This design was run with a modified .lib file in place of the original IHP SG13G2 PDK's. Gate delays, capacitances and power were changed (see the excerpt below), so these are not the results of the original IHP SG13G2. The PDK's .lef, .gds and wire RC files are unchanged.

--- config.mk ---
export PLATFORM = ihp-sg13g2
export DESIGN_NAME = gate_vec_pipe
export DESIGN_NICKNAME = d
export VERILOG_FILES = /design/src/rtl/gate_pkg.sv /design/src/rtl/gate_vec.sv /design/src/rtl/gate_vec_pipe.sv
export SDC_FILE = /design/constraint.sdc
export NUM_CORES = 1
export LEC_CHECK = 0
export BUFFER_PORTS_ARGS = -buffer_cell sg13g2_buf_1
export CELL_PAD_IN_SITES_DETAIL_PLACEMENT = 1
export CELL_PAD_IN_SITES_GLOBAL_PLACEMENT = 2
export CORE_MARGIN = 25
export CORE_UTILIZATION = 25
export DETAILED_ROUTE_END_ITERATION = 7
export GPL_ROUTABILITY_DRIVEN = 0
export LIB_FILES = /design/modified/sg13g2_stdcell_typ_1p20V_25C.lib
export MAX_ROUTING_LAYER = Metal4
export PLACE_DENSITY_LB_ADDON = 0.1
export SLEW_MARGIN = 20
export SYNTH_ARGS = -nofsm -noshare
export SYNTH_HDL_FRONTEND = slang
export SYNTH_SLANG_ARGS = --single-unit
--- constraint.sdc ---
create_clock -name clk -period 1.3 [get_ports clk]
set_input_delay 0.13 -clock clk [delete_from_list [all_inputs] [get_ports clk]]
set_output_delay 0.13 -clock clk [all_outputs]
set_load 0.01 [all_outputs]
--- src/rtl/gate_pkg.sv ---
// Shared definitions for the vector gate pipeline: op encoding and flag payload.
package gate_pkg;

    localparam int unsigned OP_W = 3;

    typedef logic [OP_W-1:0] op_t;

    localparam op_t OP_AND    = 3'd0;
    localparam op_t OP_NAND   = 3'd1;
    localparam op_t OP_OR     = 3'd2;
    localparam op_t OP_NOR    = 3'd3;
    localparam op_t OP_XOR    = 3'd4;
    localparam op_t OP_XNOR   = 3'd5;
    localparam op_t OP_PASS_A = 3'd6;
    localparam op_t OP_NOT_A  = 3'd7;

    // Result flags travelling with out_z in the output stage.
    typedef struct packed {
        logic zero;
        logic ones;
        logic par;
    } flags_t;

endpackage

--- src/rtl/gate_vec.sv ---
// Combinational bitwise gate evaluation.
//   a, b : WIDTH-bit operands (b unused by PASS_A / NOT_A)
//   op   : gate select (gate_pkg::op_t)
//   z    : WIDTH-bit result
module gate_vec
    import gate_pkg::*;
#(
    parameter int unsigned WIDTH = 8
) (
    input  logic [WIDTH-1:0] a,
    input  logic [WIDTH-1:0] b,
    input  op_t              op,
    output logic [WIDTH-1:0] z
);

    always_comb begin
        z = '0;
        case (op)
            OP_AND:    z = a & b;
            OP_NAND:   z = ~(a & b);
            OP_OR:     z = a | b;
            OP_NOR:    z = ~(a | b);
            OP_XOR:    z = a ^ b;
            OP_XNOR:   z = ~(a ^ b);
            OP_PASS_A: z = a;
            OP_NOT_A:  z = ~a;
            default:   z = '0;
        endcase
    end

endmodule

--- src/rtl/gate_vec_pipe.sv ---
// Two-stage valid/ready pipeline applying a bitwise gate op per transaction,
// with an optional feedback accumulator and registered result flags.
//   clk, rst                 : clock, synchronous active-high reset
//   in_valid/in_ready        : operand handshake (in_ready combinational from out_ready)
//   in_a, in_b, in_op        : operands and op select
//   in_acc                   : use accumulator as A and write the result back
//   acc_clr                  : clear accumulator (applies before an in_acc op in the same cycle)
//   out_valid/out_ready      : result handshake
//   out_z, out_zero/ones/par : registered result and its flags
//   acc_q                    : accumulator value
module gate_vec_pipe
    import gate_pkg::*;
#(
    parameter int unsigned WIDTH  = 8,
    parameter bit          ACC_EN = 1'b1
) (
    input  logic             clk,
    input  logic             rst,
    input  logic             in_valid,
    output logic             in_ready,
    input  logic [WIDTH-1:0] in_a,
    input  logic [WIDTH-1:0] in_b,
    input  logic [OP_W-1:0]  in_op,
    input  logic             in_acc,
    input  logic             acc_clr,
    output logic             out_valid,
    input  logic             out_ready,
    output logic [WIDTH-1:0] out_z,
    output logic             out_zero,
    output logic             out_ones,
    output logic             out_par,
    output logic [WIDTH-1:0] acc_q
);

    logic             s1_v;
    logic             s2_v;
    logic [WIDTH-1:0] z1;
    logic [WIDTH-1:0] z2;
    flags_t           flags_q;
    logic [WIDTH-1:0] acc;

    logic             s1_en;
    logic             s2_en;
    logic             accept;
    logic             use_acc;
    logic [WIDTH-1:0] a_sel;
    logic [WIDTH-1:0] z_c;

    // Backward-propagating enables; each stage advances when downstream can take it.
    assign s2_en    = !s2_v || out_ready;
    assign s1_en    = !s1_v || s2_en;
    assign in_ready = s1_en && !rst;
    assign accept   = in_valid && in_ready;

    // A pending clear forces A to zero so clear-then-op ordering holds within one cycle.
    assign use_acc  = ACC_EN && in_acc;
    assign a_sel    = use_acc ? (acc_clr ? '0 : acc) : in_a;

    gate_vec #(.WIDTH(WIDTH)) u_gate (
        .a  (a_sel),
        .b  (in_b),
        .op (op_t'(in_op)),
        .z  (z_c)
    );

    // Pipeline stages S1 (result) and S2 (result + flags).
    always_ff @(posedge clk) begin
        if (rst) begin
            s1_v    <= 1'b0;
            s2_v    <= 1'b0;
            z1      <= '0;
            z2      <= '0;
            flags_q <= '0;
        end else begin
            if (s1_en) begin
                s1_v <= accept;
                if (accept) z1 <= z_c;
            end
            if (s2_en) begin
                s2_v <= s1_v;
                if (s1_v) begin
                    z2           <= z1;
                    flags_q.zero <= (z1 == '0);
                    flags_q.ones <= &z1;
                    flags_q.par  <= ^z1;
                end
            end
        end
    end

    // Accumulator written on the same edge that loads S1, so back-to-back in_acc ops see it.
    always_ff @(posedge clk) begin
        if (rst || !ACC_EN) begin
            acc <= '0;
        end else if (accept && use_acc) begin
            acc <= z_c;
        end else if (acc_clr) begin
            acc <= '0;
        end
    end

    assign out_valid = s2_v;
    assign out_z     = z2;
    assign out_zero  = flags_q.zero;
    assign out_ones  = flags_q.ones;
    assign out_par   = flags_q.par;
    assign acc_q     = acc;

endmodule

--- ihp-sg13g2_excerpts/config.mk ---
# Excerpt of ihp-sg13g2/config.mk
# A value set with ?= is a default, which the design's own settings replace.
export DONT_USE_CELLS += \
sg13g2_lgcp_1 \
sg13g2_sighold \
sg13g2_slgcp_1 \
sg13g2_dfrbp_2
export IO_PLACER_V ?= Metal2
export IO_PLACER_H ?= Metal3
export CORE_MARGIN ?= 17.5
export PLACE_DENSITY ?= 0.65
export MIN_ROUTING_LAYER    ?= Metal2
export MAX_ROUTING_LAYER    ?= Metal5
--- ihp-sg13g2_excerpts/tech.lef ---
# Excerpt of ihp-sg13g2/lef/sg13g2_tech.lef
LAYER Metal2
  TYPE ROUTING ;
  DIRECTION VERTICAL ;
  PITCH 0.48 ;
  WIDTH 0.20 ;
END Metal2
LAYER Metal3
  TYPE ROUTING ;
  DIRECTION HORIZONTAL ;
  PITCH 0.42 ;
  WIDTH 0.20 ;
END Metal3
LAYER Metal4
  TYPE ROUTING ;
  DIRECTION VERTICAL ;
  PITCH 0.48 ;
  WIDTH 0.20 ;
END Metal4
LAYER Metal5
  TYPE ROUTING ;
  DIRECTION HORIZONTAL ;
  PITCH 0.42 ;
  WIDTH 0.20 ;
END Metal5
# Excerpt of ihp-sg13g2/lef/sg13g2_stdcell.lef
SITE CoreSite
  CLASS CORE ;
  SIZE 0.48 BY 3.78 ;
END CoreSite
--- ihp-sg13g2_excerpts/setRC.tcl ---
# Excerpt of ihp-sg13g2/setRC.tcl
# kohm/um and pF/um, for estimates until the routed wires are extracted.
set_layer_rc -layer Metal2 -resistance 2.53519E-03 -capacitance 1.69121E-04
set_layer_rc -layer Metal3 -resistance 1.54329E-03 -capacitance 1.82832E-04
set_layer_rc -layer Metal4 -resistance 6.31424E-04 -capacitance 1.66454E-04
set_layer_rc -layer Metal5 -resistance 6.84051E-04 -capacitance 8.57431E-05
set_wire_rc -signal -resistance 2.07259E-03 -capacitance 1.73072E-04
set_wire_rc -clock -resistance 2.48603E-03 -capacitance 1.44812E-04
--- ihp-sg13g2_excerpts/modified/cells.lib ---
/* modified .lib: these are not the original PDK's values */
/* An excerpt, not the whole library; the values are the modified ones that the flow read. It holds,
   for a selection of cell families, the type with the most total area after synthesis of run 1.
   Some cells of the worst setup path after synthesis of run 1 are included. Delay tables are given
   for some arcs of that path, cut to the rows and columns near its slews and loads. Of an arc's
   conditions, only those that set its delay on the path are kept. Further tables are examples, with
   their first few index points only. Other cells, attributes and tables are omitted. */
/* /design/modified/sg13g2_stdcell_typ_1p20V_25C.lib (modified) */
library (sg13g2_stdcell_typ_1p20V_25C) {
  delay_model : table_lookup;
  capacitive_load_unit (1,pf);
  leakage_power_unit : "1pW";
  time_unit : "1ns";
  voltage_unit : "1V";
  nom_voltage : 1.2;
  power_lut_template (POWER_7x7ds1) {
    variable_1 : input_transition_time;
    variable_2 : total_output_net_capacitance;
  }
  lu_table_template (TIMING_DELAY_7x7ds1) {
    variable_1 : input_net_transition;
    variable_2 : total_output_net_capacitance;
  }
  power_lut_template (passive_POWER_7x1ds1) {
    variable_1 : input_transition_time;
  }
  cell (sg13g2_a21o_1) {
    area : 12.7008;
    pin (X) {
      direction : "output";
      function : "((A1*A2)+B1)";
      timing () {
        related_pin : "A1";
        timing_sense : positive_unate;
        timing_type : combinational;
        when : "!B1";
        cell_fall (TIMING_DELAY_7x7ds1) {
          index_1 ("0.0966, 0.174");
          index_2 ("0.001, 0.0234");
          values ( \
            "0.158488, 0.242099", \
            "0.184604, 0.270505" \
          );
        }
      }
    }
    pin (A1) {
      direction : "input";
      capacitance : 0.00255453;
    }
    pin (A2) {
      direction : "input";
      capacitance : 0.0026389;
    }
    pin (B1) {
      direction : "input";
      capacitance : 0.00247373;
    }
  }
  cell (sg13g2_a21oi_1) {
    area : 9.072;
    cell_leakage_power : 233.533;
    pin (Y) {
      direction : "output";
      function : "!((A1*A2)+B1)";
      internal_power () {
        related_pin : "B1";
        rise_power (POWER_7x7ds1) {
          index_1 ("0.0186, 0.0966, 0.174");
          index_2 ("0.001, 0.0234");
          values ( \
            "0.00194021, 0.00232732", \
            "0.00188878, 0.00211201", \
            "0.00202201, 0.00204578" \
          );
        }
      }
    }
    pin (A1) {
      direction : "input";
      capacitance : 0.00283308;
    }
    pin (A2) {
      direction : "input";
      capacitance : 0.00286652;
    }
    pin (B1) {
      direction : "input";
      capacitance : 0.00270559;
    }
  }
  cell (sg13g2_a221oi_1) {
    area : 14.5152;
    pin (Y) {
      direction : "output";
      function : "!((A1*A2)+(B1*B2)+C1)";
      timing () {
        related_pin : "B1";
        timing_sense : negative_unate;
        timing_type : combinational;
        when : "(A1 * !A2 * B2 * !C1)";
        cell_rise (TIMING_DELAY_7x7ds1) {
          index_1 ("0.0186, 0.0966");
          index_2 ("0.001, 0.0234");
          values ( \
            "0.124066, 0.385102", \
            "0.158737, 0.423735" \
          );
        }
      }
    }
    pin (A1) {
      direction : "input";
      capacitance : 0.00278856;
    }
    pin (A2) {
      direction : "input";
      capacitance : 0.00282232;
    }
    pin (B1) {
      direction : "input";
      capacitance : 0.00274906;
    }
    pin (B2) {
      direction : "input";
      capacitance : 0.00283935;
    }
    pin (C1) {
      direction : "input";
      capacitance : 0.00268455;
    }
  }
  cell (sg13g2_and3_1) {
    area : 12.7008;
    cell_leakage_power : 310.923;
    pin (X) {
      direction : "output";
      function : "(A*B*C)";
      timing () {
        related_pin : "A";
        timing_sense : positive_unate;
        timing_type : combinational;
        cell_rise (TIMING_DELAY_7x7ds1) {
          index_1 ("0.0186, 0.0966, 0.174");
          index_2 ("0.001, 0.0234, 0.039");
          values ( \
            "0.0638293, 0.117511, 0.148724", \
            "0.086407, 0.140451, 0.171869", \
            "0.102843, 0.157976, 0.18941" \
          );
        }
      }
    }
    pin (A) {
      direction : "input";
      capacitance : 0.00278929;
    }
    pin (B) {
      direction : "input";
      capacitance : 0.00276585;
    }
    pin (C) {
      direction : "input";
      capacitance : 0.00277473;
    }
  }
  cell (sg13g2_buf_8) {
    area : 23.5872;
    cell_leakage_power : 1191.43;
    pin (X) {
      direction : "output";
      function : "A";
      timing () {
        related_pin : "A";
        timing_sense : positive_unate;
        timing_type : combinational;
        cell_rise (TIMING_DELAY_7x7ds1) {
          index_1 ("0.0186, 0.0966, 0.174");
          index_2 ("0.001, 0.1872");
          values ( \
            "0.0620161, 0.142869", \
            "0.103983, 0.186141", \
            "0.131286, 0.215624" \
          );
        }
      }
    }
    pin (A) {
      direction : "input";
      capacitance : 0.00702394;
    }
  }
  cell (sg13g2_dfrbpq_1) {
    area : 48.9888;
    cell_leakage_power : 939.349;
    pin (Q) {
      direction : "output";
      function : "IQ";
      timing () {
        related_pin : "CLK";
        timing_sense : non_unate;
        timing_type : rising_edge;
        cell_rise (TIMING_DELAY_7x7ds1) {
          index_1 ("0.0186, 0.0966");
          index_2 ("0.001, 0.0234");
          values ( \
            "0.190701, 0.270298", \
            "0.236537, 0.316836" \
          );
        }
      }
    }
    pin (CLK) {
      direction : "input";
      capacitance : 0.00243732;
      internal_power () {
        rise_power (passive_POWER_7x1ds1) {
          index_1 ("0.0186, 0.0966");
          values ( \
            "0.0101631, 0.00980766" \
          );
        }
      }
    }
    pin (D) {
      direction : "input";
      capacitance : 0.00124927;
    }
    pin (RESET_B) {
      direction : "input";
      capacitance : 0.00447626;
    }
    ff (IQ,IQN) {
      clear : "RESET_B'";
      clocked_on : "CLK";
      next_state : "D";
    }
  }
  cell (sg13g2_inv_1) {
    area : 5.4432;
    cell_leakage_power : 98.285;
    pin (Y) {
      direction : "output";
      function : "!(A)";
      timing () {
        related_pin : "A";
        timing_sense : negative_unate;
        timing_type : combinational;
        cell_rise (TIMING_DELAY_7x7ds1) {
          index_1 ("0.0186, 0.0966, 0.174");
          index_2 ("0.001, 0.0234");
          values ( \
            "0.0152179, 0.0628237", \
            "0.0294767, 0.0942605", \
            "0.0365999, 0.119162" \
          );
        }
      }
    }
    pin (A) {
      direction : "input";
      capacitance : 0.00249468;
    }
  }
  cell (sg13g2_nand3b_1) {
    area : 12.7008;
    cell_leakage_power : 150.667;
    pin (Y) {
      direction : "output";
      function : "!(!A_N*B*C)";
      timing () {
        related_pin : "C";
        timing_sense : negative_unate;
        timing_type : combinational;
        cell_fall (TIMING_DELAY_7x7ds1) {
          index_1 ("0.0186, 0.0966");
          index_2 ("0.001, 0.0234, 0.039");
          values ( \
            "0.074691, 0.243426, 0.359012", \
            "0.105675, 0.281419, 0.397626" \
          );
        }
      }
    }
    pin (A_N) {
      direction : "input";
      capacitance : 0.00220033;
    }
    pin (B) {
      direction : "input";
      capacitance : 0.00294336;
    }
    pin (C) {
      direction : "input";
      capacitance : 0.00295994;
    }
  }
  cell (sg13g2_nor4_1) {
    area : 10.8864;
    cell_leakage_power : 136.674;
    pin (Y) {
      direction : "output";
      function : "!(A+B+C+D)";
      timing () {
        related_pin : "A";
        timing_sense : negative_unate;
        timing_type : combinational;
        cell_rise (TIMING_DELAY_7x7ds1) {
          index_1 ("0.0186, 0.0966, 0.174");
          index_2 ("0.001, 0.0234");
          values ( \
            "0.1066, 0.351994", \
            "0.129868, 0.375979", \
            "0.145371, 0.393743" \
          );
        }
      }
    }
    pin (A) {
      direction : "input";
      capacitance : 0.0034945;
    }
    pin (B) {
      direction : "input";
      capacitance : 0.00351351;
    }
    pin (C) {
      direction : "input";
      capacitance : 0.00347763;
    }
    pin (D) {
      direction : "input";
      capacitance : 0.00331413;
    }
  }
  cell (sg13g2_o21ai_1) {
    area : 9.072;
    cell_leakage_power : 149.435;
    pin (Y) {
      direction : "output";
      function : "!((A1+A2)*B1)";
      timing () {
        related_pin : "A1";
        timing_sense : negative_unate;
        timing_type : combinational;
        cell_rise (TIMING_DELAY_7x7ds1) {
          index_1 ("0.0186, 0.0966");
          index_2 ("0.001, 0.0234");
          values ( \
            "0.0601573, 0.201264", \
            "0.0858135, 0.230429" \
          );
        }
      }
    }
    pin (A1) {
      direction : "input";
      capacitance : 0.00367499;
    }
    pin (A2) {
      direction : "input";
      capacitance : 0.00364125;
    }
    pin (B1) {
      direction : "input";
      capacitance : 0.0034985;
    }
  }
  cell (sg13g2_or2_1) {
    area : 9.072;
    cell_leakage_power : 137.874;
    pin (X) {
      direction : "output";
      function : "(A+B)";
      timing () {
        related_pin : "A";
        timing_sense : positive_unate;
        timing_type : combinational;
        cell_rise (TIMING_DELAY_7x7ds1) {
          index_1 ("0.0186, 0.0966, 0.174");
          index_2 ("0.001, 0.0234, 0.039");
          values ( \
            "0.0479117, 0.10399, 0.140908", \
            "0.0795008, 0.136024, 0.172987", \
            "0.0998725, 0.157134, 0.194063" \
          );
        }
      }
    }
    pin (A) {
      direction : "input";
      capacitance : 0.00254281;
    }
    pin (B) {
      direction : "input";
      capacitance : 0.00236603;
    }
  }
  cell (sg13g2_tiehi) {
    area : 7.2576;
    cell_leakage_power : 112.068;
    pin (L_HI) {
      direction : "output";
      function : "1";
    }
  }
  cell (sg13g2_xnor2_1) {
    area : 14.5152;
    cell_leakage_power : 333.052;
    pin (Y) {
      direction : "output";
      function : "!(A^B)";
      timing () {
        related_pin : "B";
        timing_sense : positive_unate;
        timing_type : combinational;
        when : "A";
        cell_rise (TIMING_DELAY_7x7ds1) {
          index_1 ("0.0966, 0.174");
          index_2 ("0.001, 0.0234, 0.039");
          values ( \
            "0.107354, 0.180468, 0.226699", \
            "0.130197, 0.204267, 0.250719" \
          );
        }
      }
      internal_power () {
        related_pin : "B";
        rise_power (POWER_7x7ds1) {
          index_1 ("0.0186, 0.0966, 0.174");
          index_2 ("0.001, 0.0234, 0.039");
          values ( \
            "0.00684101, 0.00681258, 0.00665737", \
            "0.00655102, 0.0066866, 0.00665366", \
            "0.00655582, 0.00669859, 0.0066513" \
          );
        }
      }
    }
    pin (A) {
      direction : "input";
      capacitance : 0.00511583;
    }
    pin (B) {
      direction : "input";
      capacitance : 0.00463036;
    }
  }
}
The following results are with the modified .lib, not the original.
# Word level (Yosys, flattened, before mapping)
# Cells that the tools add are included.
[word_totals]
ff_bits = 29
word_cells = 40
in_bits = 25
[op_classes]
reduce_logical = 14
bitwise = 7
n_eq_ne = 7
mux = 4
[op_table]
columns = ["cell", "count"]
rows = [
  ["$pmux 8 s8", 1],
  ["$not 8->8", 4],
  ["$mux 8", 3],
  ["$eq 3x3->1 const B", 4],
  ["$and 8x8->8", 1],
  ["$logic_not 8->1", 1],
  ["$or 8x8->8", 1],
  ["$reduce_and 8->1", 1],
  ["$reduce_xor 8->1", 1],
  ["$xor 8x8->8", 1],
  ["$eq 3x2->1 const B", 2],
  ["$reduce_and 2->1", 2],
  ["$eq 3x1->1 const B", 1],
  ["$logic_and 1x1->1", 3],
  ["$logic_not 1->1", 3],
  ["$logic_not 3->1", 1],
  ["$logic_or 1x1->1", 2],
]

# Logic depth before layout (Yosys ltp)
# Gate-level depths: netlist of run 1.
[depth]
word_depth = 7
ltp_mapped = 7
mapped_depth_nobuf = 5

# By module
# A second synthesis of run 1 with hierarchy kept.
[hier_totals]
cells_unflattened = 194
area_unflattened_um2 = 3269.5
[modules_own_cells]
columns = ["mod", "instances", "area_per_inst_um2", "cells_each"]
rows = [
  ["gate_vec_pipe", 1, 2701.6, 141],
  ["gate_vec", 1, 567.9, 53],
]

# Worst setup path after synthesis of run 1
# No wires, ideal clock.
[synth_path]
kind = "flip-flop to flip-flop"
startpoint = "register acc[6], in the netlist acc_q[6]"
endpoint = "register acc[6], in the netlist acc_q[6]"
period_less_slack_ns = 1.145
path_stages_with_launch = 6
setup_slack_ns = 0.155
path_buffers = 0
arrival_time_ns = 0.988
path_cell_list = "dfrbpq_1 > nand3b_1 > a21o_1 > a221oi_1 > xnor2_1 > a21oi_1"
[synth_via]
elab_chain_len = 6
elab_cells_between_ends = 11
classes_between = "4 x mux; 7 x bitwise"
[synth_lines]
columns = ["item", "line_no", "text"]
rows = [
  ["start, declared", "gate_vec_pipe.sv:40", "logic [WIDTH-1:0] acc;"],
  ["start signal, assigned", "gate_vec_pipe.sv:96", "acc <= z_c;"],
  ["$mux 8 (*)", "n/a", ""],
  ["$mux 8", "gate_vec_pipe.sv:57", "assign a_sel = use_acc ? (acc_clr ? '0 : acc) : in_a;"],
  ["$xor 8x8->8, or another cell as far along", "gate_vec.sv:23, gate_vec.sv:24", ""],
  ["$not 8->8 (on tied branches)", "gate_vec.sv:24, gate_vec.sv:20, gate_vec.sv:22", ""],
  ["$pmux 8 s8", "gate_vec.sv:18", "case (op)"],
  ["$mux 8 (*)", "gate_vec_pipe.sv:95", "end else if (accept && use_acc) begin"],
]
# Every way passes the cells marked *; elsewhere a longest branch is shown, timed or not.
# A chain may end at the register's enable or synchronous reset.

# Worst setup path after layout of run 1
[layout_path]
startpoint = "register acc[6], in the netlist acc_q[6]"
endpoint = "register z1[6]"
[layout_via]
elab_chain_len = 5
elab_cells_between_ends = 10
classes_between = "3 x mux; 7 x bitwise"
[layout_lines]
columns = ["item", "line_no", "text"]
rows = [
  ["$mux 8 (*)", "n/a", ""],
  ["$mux 8 (*)", "gate_vec_pipe.sv:57", ""],
  ["$xor 8x8->8, or another cell as far along", "gate_vec.sv:23, gate_vec.sv:24", ""],
  ["$not 8->8 (on tied branches)", "gate_vec.sv:24, gate_vec.sv:20, gate_vec.sv:22", ""],
  ["$pmux 8 s8 (*)", "gate_vec.sv:18", ""],
  ["end signal, assigned", "gate_vec_pipe.sv:77", "if (accept) z1 <= z_c;"],
  ["end, declared", "gate_vec_pipe.sv:37", "logic [WIDTH-1:0] z1;"],
]
# Marked as above.

# Use of the excerpt's cells after synthesis of run 1
[synth_cell_usage]
columns = ["cell_type", "count", "area_um2"]
rows = [
  ["dfrbpq_1", 29, 1420.7],
  ["a21oi_1", 28, 254.0],
  ["xnor2_1", 15, 217.7],
  ["nand3b_1", 17, 215.9],
  ["o21ai_1", 23, 208.7],
  ["and3_1", 15, 190.5],
  ["buf_8", 8, 188.7],
  ["nor4_1", 9, 98.0],
  ["inv_1", 4, 21.8],
  ["a221oi_1", 1, 14.5],
  ["a21o_1", 1, 12.7],
  ["or2_1", 1, 9.1],
  ["tiehi", 1, 7.3],
  ["types not in the excerpt (12)", 74, 627.8],
  ["total", 226, 3487.3],
]

# Slew, load and delay along the worst setup path after synthesis of run 1
# No wires, ideal clock.
[synth_launch]
kind = "flip-flop to flip-flop"
launch_clk_at_ns = 0.0000
[synth_arcs]
columns = ["cell_type", "pins", "edges", "input_transition_ns", "fanout", "load_pF", "cell_delay_ns"]
rows = [
  ["dfrbpq_1", "CLK -> Q", "rise -> rise", 0.0000, 3, 0.0158, 0.2321],
  ["nand3b_1", "C -> Y", "rise -> fall", 0.0901, 3, 0.0082, 0.1595],
  ["a21o_1", "A1 -> X", "fall -> fall", 0.1208, 1, 0.0028, 0.1733],
  ["a221oi_1", "B1 -> Y", "fall -> rise", 0.0355, 1, 0.0046, 0.1743],
  ["xnor2_1", "B -> Y", "rise -> rise", 0.1658, 2, 0.0068, 0.1468],
  ["a21oi_1", "A2 -> Y", "rise -> fall", 0.1150, 1, 0.0013, 0.1017],
]
[synth_path_end]
arrival_time_ns = 0.9877
required_time_ns = 1.1424
setup_slack_ns = 0.1547

The following results are with the modified .lib, not the original.
==> impl_metrics.env, run 1 <==
export IMPL_clock_skew_final_ns=0.003252
export IMPL_die_w_um=168.1
export IMPL_drv_slew=0
export IMPL_num_vias=1747
export IMPL_final_common_cell="buf_1"
export IMPL_cts_max_level=3
export IMPL_hp_class="in -> reg"
export IMPL_cts_setup_buffers=0
export IMPL_dr_wl_metal3_mm=3.760
export IMPL_routed_top_layer="Metal4"
export IMPL_cp_required_ns=1.39
export IMPL_path_buf_inv=1
export IMPL_yosys_warnings=1
export IMPL_numCtsBuffers=9
export IMPL_cp_slowest_cell="dfrbpq_1"
export IMPL_cp_slowest_stage_delay_ns=0.23
export IMPL_num_tap_cells=0
export IMPL_path_cells="nand3b_1 > a21o_1 > a221oi_1 > xnor2_1 > buf_1 > o21ai_1"
export IMPL_setup_viol=0
export IMPL_totalWireLength_mm=8.058
export IMPL_p_per_area_nw_per_um2=453.2
export IMPL_cts_tree="built"
export IMPL_n_fill_cell=1031
export IMPL_synthCells=226
export IMPL_maxCapViolCount=0
export IMPL_rsz0062_at_grt="true"
export IMPL_yosysUniqueCellTypes=25
export IMPL_cts_root_buffer="buf_4"
export IMPL_area_growth_pct=21.38
export IMPL_drtAntennaViolNets=0
export IMPL_via_per_inst=5.184
export IMPL_route_detailed_drc=0
export IMPL_drt_iter0_markers=35
export IMPL_numPortBuffers=45
export IMPL_start_util=0.2615
export IMPL_worstSetupEndpointType="register"
export IMPL_yosysSeqAreaShare=0.4074
export IMPL_ioPinCount=46
export IMPL_period_needed_ns=1.230
export IMPL_p_leak_nw=1044
export IMPL_setup_worst_path_start_class="register"
export IMPL_slew_headroom=0.8899
export IMPL_syn_cell_area_um2=3487
export IMPL_avgSynthCellArea_um2=15.43
export IMPL_critical_path_max_fanout=2
export IMPL_pre_cts_ws_ns=-0.1348
export IMPL_ys_seq_elements=29
export IMPL_core_area_um2=13340
export IMPL_fin_nets=361
export IMPL_die_area_um2=28260
export IMPL_critical_path_top_delay_family="compound AO/OA/AOI/OAI gates"
export IMPL_final_period_utilization=0.9464
export IMPL_placementRows=30
export IMPL_overflow=0
export IMPL_drv_fanout=0
export IMPL_critical_path_class="reg -> reg"
export IMPL_grt_pass1_wl_mm=12.84
export IMPL_grt_pass1_vias=1984
export IMPL_clk_pin_slew_ns=0.04
export IMPL_grt_max_degree=9
export IMPL_worstMarginPinSlew_ns=0.2761
export IMPL_drive_gt1_frac=0.05935
export IMPL_cts_max_path_buffers=2
export IMPL_grtUsageTotal=0.05613
export IMPL_status="finished, final reports clean"
export IMPL_final_cell_mix="buf_1 (78), dfrbpq_1 (29), tiehi (29)"
export IMPL_routedWlPerCell_um=23.91
export IMPL_dieHeight_um=168.1
export IMPL_dp_cells=325
export IMPL_grt_antenna_before_repair=0
export IMPL_dr_wl_metal4_um=2
export IMPL_stdcell_count=337
export IMPL_clock_sinks=29
export IMPL_drt_first_pass_iters=4
export IMPL_post_dp_hpwl_mm=6.924
export IMPL_wl_metal2_mm=4.296
export IMPL_insertion_delay_ns=0.24
export IMPL_diodes=0
export IMPL_timing_final_ws_setup_ns=0.06973
export IMPL_vdd_drop_max_mv=5.308
export IMPL_critPathArrivalTime_ns=1.32
export IMPL_max_freq_ghz=0.8128
export IMPL_hold_viol=0
layout make-up:
cell class | instances | area [µm²] | area share
multi-input combinational | 175 | 1776 | 0.4196
sequential | 29 | 1421 | 0.3356
timing repair buffer | 88 | 656.8 | 0.1552
tie | 29 | 210.5 | 0.04972
clock buffer | 9 | 130.6 | 0.03086
inverter | 4 | 21.77 | 0.005144
clock inverter | 3 | 16.33 | 0.003858
synth_stat cells:
library cell | n | area share
nor2b_1 | 8 | 0.021
and2_1 | 4 | 0.010
buf_1 | 5 | 0.010
nand2b_1 | 9 | 0.023
nand4_1 | 2 | 0.0062
a21o_1 | 1 | 0.0036
nor4_1 | 9 | 0.028
nor2_1 | 11 | 0.023
buf_8 | 8 | 0.054
buf_2 | 2 | 0.0052
nand3_1 | 9 | 0.023
dfrbpq_1 | 29 | 0.41
a221oi_1 | 1 | 0.0042
tiehi | 1 | 0.0021
and3_1 | 15 | 0.055
xor2_1 | 1 | 0.0042
inv_1 | 4 | 0.0062
xnor2_1 | 15 | 0.062
nand3b_1 | 17 | 0.062
nand2_1 | 19 | 0.040
o21ai_1 | 23 | 0.060
a21oi_1 | 28 | 0.073
nor3_1 | 2 | 0.0052
or2_1 | 1 | 0.0026
buf_4 | 2 | 0.0083
where the power goes:
| group | total, mW | internal [mW] | switching (mW) |
|---|---|---|---|
| clock network | 0.425 | 0.226 | 0.198 |
| registers | 1.20 | 1.17 | 0.0339 |
| logic | 0.290 | 0.131 | 0.159 |
metal layers:
layer   global-route usage  vias up
Metal1                   -     1003
Metal2             0.09239      742
Metal3             0.07154        2
Metal4                   0        0
Metal5                   -        -
logic make-up after synthesis:
group           after synthesis  share of synthesized area
xor+xnor                     16                    0.06660
simple gates                106                     0.2992
other cells                   1                   0.002081
compound gates               53                     0.1405
buf+inv                      21                    0.08429
flops                        29                     0.4074
worst paths after layout:
kind / end / slack (ns) / from / depth (start not counted)
worst max register to register: z1[6]$_SDFFE_PP0P_ / 0.07 / acc_q[6]$_SDFF_PP0_ / 6
worst max-delay path: z1[6]$_SDFFE_PP0P_ / 0.07 / acc_q[6]$_SDFF_PP0_ / 6
worst min register to register: out_par$_SDFFE_PP0P_ / 0.37 / out_par$_SDFFE_PP0P_ / 2
worst min-delay path: s1_v$_SDFFE_PP0P_ / 0.11 / in_valid / 3
worst min-delay path, cell delays in order:
cell and delay (ns):
buf_1 0.08, inv_1 0.03, a21oi_1 0.06
through the flow:
| stage | power, mW | setup TNS [ns] | instance area, µm² | util | hold slack [ns] |
|---|---|---|---|---|---|
| 6_report | 1.919 | 0 | 4233 | 0.3174 | 0.1093 |
| 5_1_grt | 2.040 | -0.09940 | 4233 | 0.3174 | 0.09137 |
| 4_1_cts | 1.953 | 0 | 4222 | 0.3166 | 0.09366 |
| 3_5_place_dp | 1.512 | -0.5162 | 4075 | 0.3056 | 0.3567 |
| 3_3_place_gp | 1.510 | -0.2010 | 4075 | 0.3056 | 0.3540 |
| 2_1_floorplan | 1.420 | 0 | 3690 | - | 0.1961 |
state kept, by name, indices dropped and copies added (netlist names):
name       flops
out_zero       1
out_ones       1
out_z          8
out_par        1
out_valid      1
acc_q          8
s1_v           1
z1             8
repair_timing:
| action | in CTS | in global routing |
|---|---|---|
| endpoints found under the setup margin | 0 | 3 |
| hold buffers | 0 | 0 |
| gates resized for setup | 0 | 1 |
| endpoints found under the hold margin | 0 | 0 |
(Power assumes the default switching activity.)
==> inputs of run 2 (changes only) <==
Settings changed: CORE_ASPECT_RATIO from default to 0.75.
The following results are with the modified .lib, not the original.
==> run 2 against run 1 <==
  * Wire length rose by 1.1%
  * Clock skew grew 0.0022 ns
  * Final area is 0.64% lower
  * Largest cell class unchanged
  * Critical endpoint unchanged
==> impl_metrics.env, run 2 (synthesis results as in run 1) <==
export IMPL_cp_required_ns=1.40
export IMPL_setup_viol=0
export IMPL_use_metal4=0
export IMPL_grt_max_degree=9
export IMPL_setup_worst_path_start_class="register"
export IMPL_cts_tree="built"
export IMPL_routedWlPerCell_um=24.46
export IMPL_final_util=0.3150
export IMPL_final_common_cell="buf_1"
export IMPL_cp_slowest_cell="dfrbpq_2"
export IMPL_cts_max_level=3
export IMPL_grtUsageTotal=0.05728
export IMPL_grtUsagemetal3=0.07319
export IMPL_final_area_um2=4206
export IMPL_overflow=0
export IMPL_num_tap_cells=0
export IMPL_start_util=0.2612
export IMPL_p_leak_nw=1057
export IMPL_die_area_um2=28380
export IMPL_critical_path_max_fanout=3
export IMPL_total_power_mw=1.928
export IMPL_metal2_usage=0.09471
export IMPL_worstSetupEndpointType="register"
export IMPL_grt_antenna_before_repair=0
export IMPL_cts_max_path_buffers=2
export IMPL_area_growth_pct=20.60
export IMPL_grt_pass1_vias=2043
export IMPL_drive_gt1_frac=0.05706
export IMPL_busiest_layer="Metal2"
export IMPL_clock_skew_final_ns=0.005408
export IMPL_post_dp_hpwl_mm=6.703
export IMPL_drt_first_pass_iters=4
export IMPL_vdd_drop_max_mv=5.545
export IMPL_via_per_inst=5.288
export IMPL_cp_slowest_stage_delay_ns=0.24
export IMPL_rsz0062_at_grt="true"
export IMPL_pwr_share_clk=0.225
export IMPL_grt_pass1_wl_mm=13.20
export IMPL_totalWireLength_mm=8.144
export IMPL_final_period_utilization=0.9779
export IMPL_clk_pin_slew_ns=0.04
export IMPL_insertion_delay_ns=0.24
export IMPL_core_area_um2=13350
export IMPL_placementRows=26
export IMPL_drt_iter0_markers=43
export IMPL_ioPinCount=46
export IMPL_placed_area_um2=4019
export IMPL_n_fill_cell=1012
export IMPL_status="finished, final reports clean"
export IMPL_p_seq_frac=0.624
export IMPL_power_switching_mw=0.4015
export IMPL_dieHeight_um=152.3
export IMPL_hold_viol=0
export IMPL_path_cells="nand3b_1 > a21o_1 > a221oi_1 > xnor2_1 > buf_1 > o21ai_1"
export IMPL_slew_headroom=0.8961
export IMPL_maxCapViolCount=0
export IMPL_numPortBuffers=45
export IMPL_max_freq_ghz=0.7866
export IMPL_num_vias=1761
export IMPL_fin_nets=357
export IMPL_cts_root_buffer="buf_4"
export IMPL_final_cell_mix="buf_1 (77), tiehi (29), dfrbpq_1 (28)"
export IMPL_critPathArrivalTime_ns=1.37
export IMPL_diodes=0
export IMPL_p_per_area_nw_per_um2=458.3
export IMPL_route_detailed_drc=0
export IMPL_critical_path_class="reg -> reg"
export IMPL_drtAntennaViolNets=0
export IMPL_cell_internal_pwr_mw=1.525
export IMPL_drv_slew=0
export IMPL_combPwrFrac=0.151
export IMPL_drv_fanout=0
export IMPL_numCtsBuffers=9
export IMPL_die_w_um=186.4
export IMPL_period_needed_ns=1.271
export IMPL_clock_sinks=29
export IMPL_swShare=0.2083
export IMPL_worstMarginPinSlew_ns=0.2605
export IMPL_cts_hold_buf=0
export IMPL_hp_class="in -> reg"
## run 2: cell types whose count changed in the layout (fill, tap and decap cells not counted), sizes merged
| cell | before | now |
|---|---|---|
| buf | 97 | 93 |
## run 2: critical path: cells and delay by family, from the launching register on
family	cells	cell delay, ns
buffers and inverters	1	0.12
XOR/XNOR	1	0.18
AO/OA/AOI/OAI	3	0.44
flip-flops	1	0.24
AND/OR/NAND/NOR	1	0.15
## run 2: stage by stage
stage          hold slack (ns)  setup slack, ns  setup TNS [ns]  cells
6_report                0.1009          0.02877               0    333
3_5_place_dp            0.3492          -0.1084         -0.5845    318
5_1_grt                0.08448          -0.1297         -0.2067    333
4_1_cts                0.08239         0.007282               0    330
3_3_place_gp            0.3539         -0.09977         -0.5685    318
2_1_floorplan           0.1961           0.1547               0    254
## run 2: layer usage
metal	wire, µm	vias up
Metal1	-	998
Metal2	4269	757
Metal3	3860	6
Metal4	14	0
Metal5	0	-
## run 2: layout make-up
class | instances | area, µm² | area share
multi-input combinational | 175 | 1782 | 0.4236
inverter | 4 | 21.77 | 0.005177
clock inverter | 3 | 16.33 | 0.003883
sequential | 29 | 1422 | 0.3382
tie | 29 | 210.5 | 0.05004
clock buffer | 9 | 130.6 | 0.03106
timing repair buffer | 84 | 622.3 | 0.1480
## run 2: path summary, 6_finish.rpt
path / startpoint / end / slack [ns] / cells past startpoint
max reg2reg: acc_q[6]$_SDFF_PP0_ / z1[6]$_SDFFE_PP0P_ / 0.03 / 6
min: in_valid / s1_v$_SDFFE_PP0P_ / 0.10 / 3
min reg2reg: out_par$_SDFFE_PP0P_ / out_par$_SDFFE_PP0P_ / 0.37 / 2
max: acc_q[6]$_SDFF_PP0_ / z1[6]$_SDFFE_PP0P_ / 0.03 / 6
## run 2: power by group through the flow
| stage | combinational (mW) | sequential, mW | clock, mW |
|---|---|---|---|
| final | 0.291 | 1.20 | 0.433 |
| after floorplan | 0.210 | 1.21 | 0 |
| after global routing | 0.334 | 1.21 | 0.505 |
| after detailed placement | 0.291 | 1.22 | 0 |
| after CTS | 0.292 | 1.20 | 0.459 |
| after global placement | 0.288 | 1.22 | 0 |
## run 2: repair_timing
item,CTS,global route
resized for setup,0,3
setup endpoints to repair,0,4
setup buffers,0,3
